[src/rtl/div_multi_cycle.sv]
// Iterative radix-2 restoring unsigned divider with valid/ready handshakes on both sides.
// One quotient bit is produced per clock; the dividend shift register doubles as the quotient register.
module div_multi_cycle #(
  parameter int DIVIDEND_W = 8,
  parameter int DIVISOR_W  = 4
) (
  input  logic                  clk,
  input  logic                  rst,
  input  logic                  in_valid,
  output logic                  in_ready,
  input  logic [DIVIDEND_W-1:0] dividend,
  input  logic [DIVISOR_W-1:0]  divisor,
  output logic                  out_valid,
  input  logic                  out_ready,
  output logic [DIVIDEND_W-1:0] quotient,
  output logic [DIVISOR_W-1:0]  remainder,
  output logic                  div_zero
);

  localparam int CNT_W = $clog2(DIVIDEND_W + 1);
  localparam logic [CNT_W-1:0] CNT_LOAD = CNT_W'(DIVIDEND_W);

  typedef enum logic [1:0] {IDLE, BUSY, DONE} state_t;

  state_t                state_q, state_d;
  logic [CNT_W-1:0]      count_q, count_d;
  logic [DIVIDEND_W-1:0] dvd_q, dvd_d;
  logic [DIVISOR_W-1:0]  dvs_q, dvs_d;
  logic [DIVISOR_W-1:0]  rem_q, rem_d;
  logic [DIVIDEND_W-1:0] quotient_q, quotient_d;
  logic [DIVISOR_W-1:0]  remainder_q, remainder_d;
  logic                  divZero_q, divZero_d;

  logic [DIVISOR_W:0]    remShift;
  logic                  qBit;
  logic [DIVISOR_W-1:0]  remNext;
  logic [DIVIDEND_W-1:0] quotShift;
  logic                  lastStep;
  logic                  dvsIsZero;

  // The stored remainder is always below the divisor, so after the shift it fits in DIVISOR_W+1 bits.
  always_comb begin
    remShift  = {rem_q, dvd_q[DIVIDEND_W-1]};
    qBit      = (remShift >= {1'b0, dvs_q});
    remNext   = qBit ? DIVISOR_W'(remShift - {1'b0, dvs_q}) : remShift[DIVISOR_W-1:0];
    quotShift = {dvd_q[DIVIDEND_W-2:0], qBit};
    lastStep  = (count_q == CNT_W'(1));
    dvsIsZero = (dvs_q == '0);
  end

  always_ff @(posedge clk) begin
    if (rst) begin
      state_q <= IDLE;
    end else begin
      state_q <= state_d;
    end
  end

  always_comb begin
    state_d = state_q;
    case (state_q)
      IDLE:    if (in_valid)  state_d = BUSY;
      BUSY:    if (lastStep)  state_d = DONE;
      DONE:    if (out_ready) state_d = IDLE;
      default: state_d = IDLE;
    endcase
  end

  always_comb begin
    in_ready  = (state_q == IDLE);
    out_valid = (state_q == DONE);
  end

  // Result registers are written only on the step that enters DONE, so they hold through the drain.
  always_comb begin
    count_d     = count_q;
    dvd_d       = dvd_q;
    dvs_d       = dvs_q;
    rem_d       = rem_q;
    quotient_d  = quotient_q;
    remainder_d = remainder_q;
    divZero_d   = divZero_q;
    case (state_q)
      IDLE: begin
        if (in_valid) begin
          dvd_d   = dividend;
          dvs_d   = divisor;
          rem_d   = '0;
          count_d = CNT_LOAD;
        end
      end
      BUSY: begin
        dvd_d   = quotShift;
        rem_d   = remNext;
        count_d = count_q - CNT_W'(1);
        if (lastStep) begin
          quotient_d  = dvsIsZero ? '1 : quotShift;
          remainder_d = dvsIsZero ? '0 : remNext;
          divZero_d   = dvsIsZero;
        end
      end
      default: begin
      end
    endcase
  end

  always_ff @(posedge clk) begin
    if (rst) begin
      count_q     <= '0;
      dvd_q       <= '0;
      dvs_q       <= '0;
      rem_q       <= '0;
      quotient_q  <= '0;
      remainder_q <= '0;
      divZero_q   <= 1'b0;
    end else begin
      count_q     <= count_d;
      dvd_q       <= dvd_d;
      dvs_q       <= dvs_d;
      rem_q       <= rem_d;
      quotient_q  <= quotient_d;
      remainder_q <= remainder_d;
      divZero_q   <= divZero_d;
    end
  end

  assign quotient  = quotient_q;
  assign remainder = remainder_q;
  assign div_zero  = divZero_q;

endmodule
[config.mk]
export PLATFORM = ihp-sg13g2
export DESIGN_NAME = div_multi_cycle
export DESIGN_NICKNAME = d
export VERILOG_FILES = /design/src/rtl/div_multi_cycle.sv
export SDC_FILE = /design/constraint.sdc
export NUM_CORES = 1
export LEC_CHECK = 0
export ABC_CLOCK_PERIOD_IN_PS = 1400
export BUFFER_PORTS_ARGS = -buffer_cell sg13g2_buf_4
export CAP_MARGIN = 20
export CORE_ASPECT_RATIO = 1.5
export CORE_UTILIZATION = 45
export CTS_CLUSTER_SIZE = 7
export DETAILED_ROUTE_END_ITERATION = 8
export PLACE_DENSITY = 0.75
export SYNTH_ARGS = -nofsm -noshare
export SYNTH_HDL_FRONTEND = slang
export SYNTH_SLANG_ARGS = --single-unit
[constraint.sdc]
create_clock -name clk -period 1.4 [get_ports clk]
set_input_delay 0 -clock clk [delete_from_list [all_inputs] [get_ports clk]]
set_output_delay 0 -clock clk [all_outputs]
set_load 0.02 [all_outputs]
==> flow_metrics.py <==
metrics = {
    "setup_path": {
        "cp_max_fo": 6,
        "cp-end-kind": "register",
        "crit_path_top_delay_cell": "dfrbpq_1",
        "critical_path.most_common_cell": "o21ai_1",
        "slowest_delay_ns": 0.21,
        "required_ns": 1.49,
        "reg2reg_depth": 7,
        "critPathArrivalTime_ns": 1.34,
        "cp_cell_sequence": "nor2b_2 > o21ai_1 > a221oi_1 > buf_2 > o21ai_1 > a21o_1 > a21oi_1",
        "worstSetupPathType": "register to register",
        "critPathLaunchType": "register",
        "r2r_end": "remainder[0]",
        "r2r_slack_ns": 0.16,
        "r2r_start": "dvs_q[0]",
    },
    "global_route": {
        "grt_pass1_wl_um": 9830,
        "gr-total-overflow": 0,
        "grt_usage": 0.0623,
        "grt_pass1_vias": 1693,
        "grt_max_degree": 9,
        "antenna_found_initial": 0,
    },
    "floorplanning": {
        "core-area_um2": 7150,
        "fp.dieW_um": 105,
        "pin_count": 31,
        "die_h_um": 141,
        "start_util": 0.469,
        "dieArea_um2": 14800,
        "rows": 27,
        "taps": 0,
    },
    "timing": {
        "worstMarginPinSlew_ns": 0.318,
        "max_freq_ghz": 0.803,
        "fin_tns_setup_ns": 0,
        "fin_crit_sh": 0.889,
        "drv_slew": 0,
        "rsz0062_at_grt": "no",
        "fin_crit_ns": 1.24,
        "setup_violations": 0,
        "hold_viol": 0,
        "drv_fanout": 0,
        "maxSlewHeadroom": 0.873,
        "fin_skew_ns": 0.00494,
    },
    "drt": {
        "wl_metal4_um": 118,
        "wire_per_inst_um": 19.0,
        "dr.pass1.iters": 4,
        "vias": 1636,
        "wl_um": 5900,
        "wl_metal2_um": 3450,
        "drt-initial-drc-count": 144,
        "drc": 0,
        "viasPerCell": 5.26,
        "ant_nets": 0,
        "metal3WireLength_um": 2330,
    },
    "hold_path": {
        "min_to": "rem_q[2]",
        "hold_class": "primary input to register",
        "hp-start": "rst",
        "hold_depth": 4,
    },
    "yosys": {
        "yosys.area.top_type_share": 0.511,
        "yosys.area.top_type": "dfrbpq_1",
        "synth-warning-count": 1,
        "netlist-cell-type-count": 28,
        "syn_inst": 221,
        "ys_ff_latch": 35,
        "syn_area_um2": 3350,
        "syn_area_per_cell_um2": 15.2,
        "ys_seq_area_frac": 0.511,
        "synth.top_cells.by_area": "dfrbpq_1, nand2_1, a21oi_1",
    },
    "cells_and_area": {
        "n_antenna_cell": 0,
        "drive_gt1_frac": 0.145,
        "area_growth_pct": 29.1,
        "fillers": 413,
        "final_util": 0.605,
        "nNetsFinal": 324,
    },
    "clock_network": {
        "numCtsBuffers": 9,
        "htreeDepth": 3,
        "max-clock-path-buffers": 2,
        "clk_pin_slew_ns": 0.04,
        "cts_tree": "done",
        "clock_sinks": 35,
        "root_buffer": "buf_4",
        "clock_latency_ns": 0.22,
    },
    "power_and_ir_drop": {
        "peakVddDrop_v": 0.00404,
        "p_leak_nw": 193,
        "power_density_nw_per_um2": 504,
    },
    "placed_design": {
        "hpwl_um": 4470,
        "gp_congestion": 0.505,
        "port_buffers": 30,
    },
    "run_status": {
        "outcome": "finished, final reports clean",
    },
    "run": {
        "maxCapViolations": 0,
    },
}
## cell families (layout without fill, tap and decap cells)
| group | after synthesis | count (layout) | share of synthesized area |
|---|---|---|---|
| AO/OA/AOI/OAI | 48 | 48 | 0.149 |
| XOR/XNOR | 3 | 3 | 0.0130 |
| buffers and inverters | 30 | 86 | 0.0547 |
| flip-flops | 35 | 35 | 0.511 |
| multiplexers | 2 | 2 | 0.0108 |
| other | 1 | 35 | 0.00216 |
| AND/OR/NAND/NOR | 102 | 102 | 0.259 |
## synthesized netlist by cell type
library cell   n
a21oi_1       26
or3_1          1
nor2b_2        1
nand2_1       33
nand2b_1       7
mux2_1         2
a221oi_1       9
or2_1          2
dfrbpq_1      35
nor2b_1        7
nor3_1         9
buf_1          9
and2_1         4
a21oi_2        1
a22oi_1        2
inv_1         20
tiehi          1
nand3b_1       5
nand4_1        1
xnor2_1        3
nand3_1        6
a21o_1         2
nand2b_2       1
o21ai_1        8
buf_2          1
or4_1          1
nor4_1         2
nor2_1        22
## routing by layer
metal | global-route usage | up-vias | part of all wire
Metal1 | - | 910 | -
Metal2 | 0.176 | 710 | 0.58
Metal3 | 0.0825 | 16 | 0.39
Metal4 | 0.00194 | 0 | 0.020
Metal5 | 0 | - | 0
## power breakdown
part | switching, W | internal [W]
clock network | 0.000245 | 0.000246
registers | 0.0000290 | 0.00142
logic | 0.000131 | 0.000114
## sequential cells by signal (all words and copies together) (netlist names)
register and flops:
state_q 2, remainder 4, dvd_q 8, dvs_q 4, div_zero 1, count_q 4, rem_q 4, quotient 8
## worst max path at each step
stage / startpoint / end / slack, ns
6_report: dvs_q[0] / remainder[0] / 0.16
3_3_place_gp: count_q[1] / quotient[6] / 0.18
5_1_grt: count_q[1] / quotient[3] / 0.03
3_5_place_dp: count_q[1] / quotient[6] / 0.15
4_1_cts: count_q[1] / quotient[6] / 0.13
2_1_floorplan: dvs_q[0] / remainder[3] / 0.32
## critical path, delay by kind of cell (launching register included)
family / cells / cell delay, ns
and+or+nand+nor: 1 / 0.18
AOI/OAI and AO/OA: 5 / 0.60
buffers and inverters: 1 / 0.13
DFF: 1 / 0.21
## layout by cell type (no fill, tap or decap), drive strengths merged, types with 3 or more instances in the layout
cell type | Yosys | layout
inv | 20 | 25
nor3 | 9 | 9
o21ai | 8 | 8
nor2 | 22 | 22
nand2b | 8 | 8
a221oi | 9 | 9
dlygate4sd3 | 0 | 5
nand2 | 33 | 33
a21oi | 27 | 27
nand3 | 6 | 6
and2 | 4 | 4
tiehi | 1 | 35
nor2b | 8 | 8
nand3b | 5 | 5
buf | 10 | 56
dfrbpq | 35 | 35
xnor2 | 3 | 3
## per-stage QoR
| step | hold slack [ns] | worst slack [ns] | cells | total power [W] | area (um^2) |
|---|---|---|---|---|---|
| 2_1_floorplan | 0.106 | 0.318 | 255 | 0.00161 | 3600 |
| 3_3_place_gp | 0.171 | 0.182 | 291 | 0.00169 | 4080 |
| 3_5_place_dp | 0.177 | 0.153 | 291 | 0.00169 | 4080 |
| 4_1_cts | 0.00384 | 0.128 | 310 | 0.00220 | 4320 |
| 5_1_grt | 0.0138 | 0.0301 | 311 | 0.00228 | 4330 |
| 6_report | 0.0217 | 0.155 | 311 | 0.00218 | 4330 |
## layout make-up
class                   count  area, um^2  share of cell area
clock buffers               9         131              0.0302
clock inverters             5        27.2             0.00629
inverters                  20         109              0.0251
multi-input cells         155        1450               0.334
flip-flops and latches     35        1710               0.396
tie cells                  35         254              0.0587
repair buffers             52         646               0.149
## timing repair
action	4_1_cts	5_1_grt
resized for setup	0	2
endpoints found under the hold margin	5	0
setup buffers	0	1
endpoints found under the setup margin	0	8
hold buffers	5	0
No activity file was read; power rests on OpenSTA's default activity.
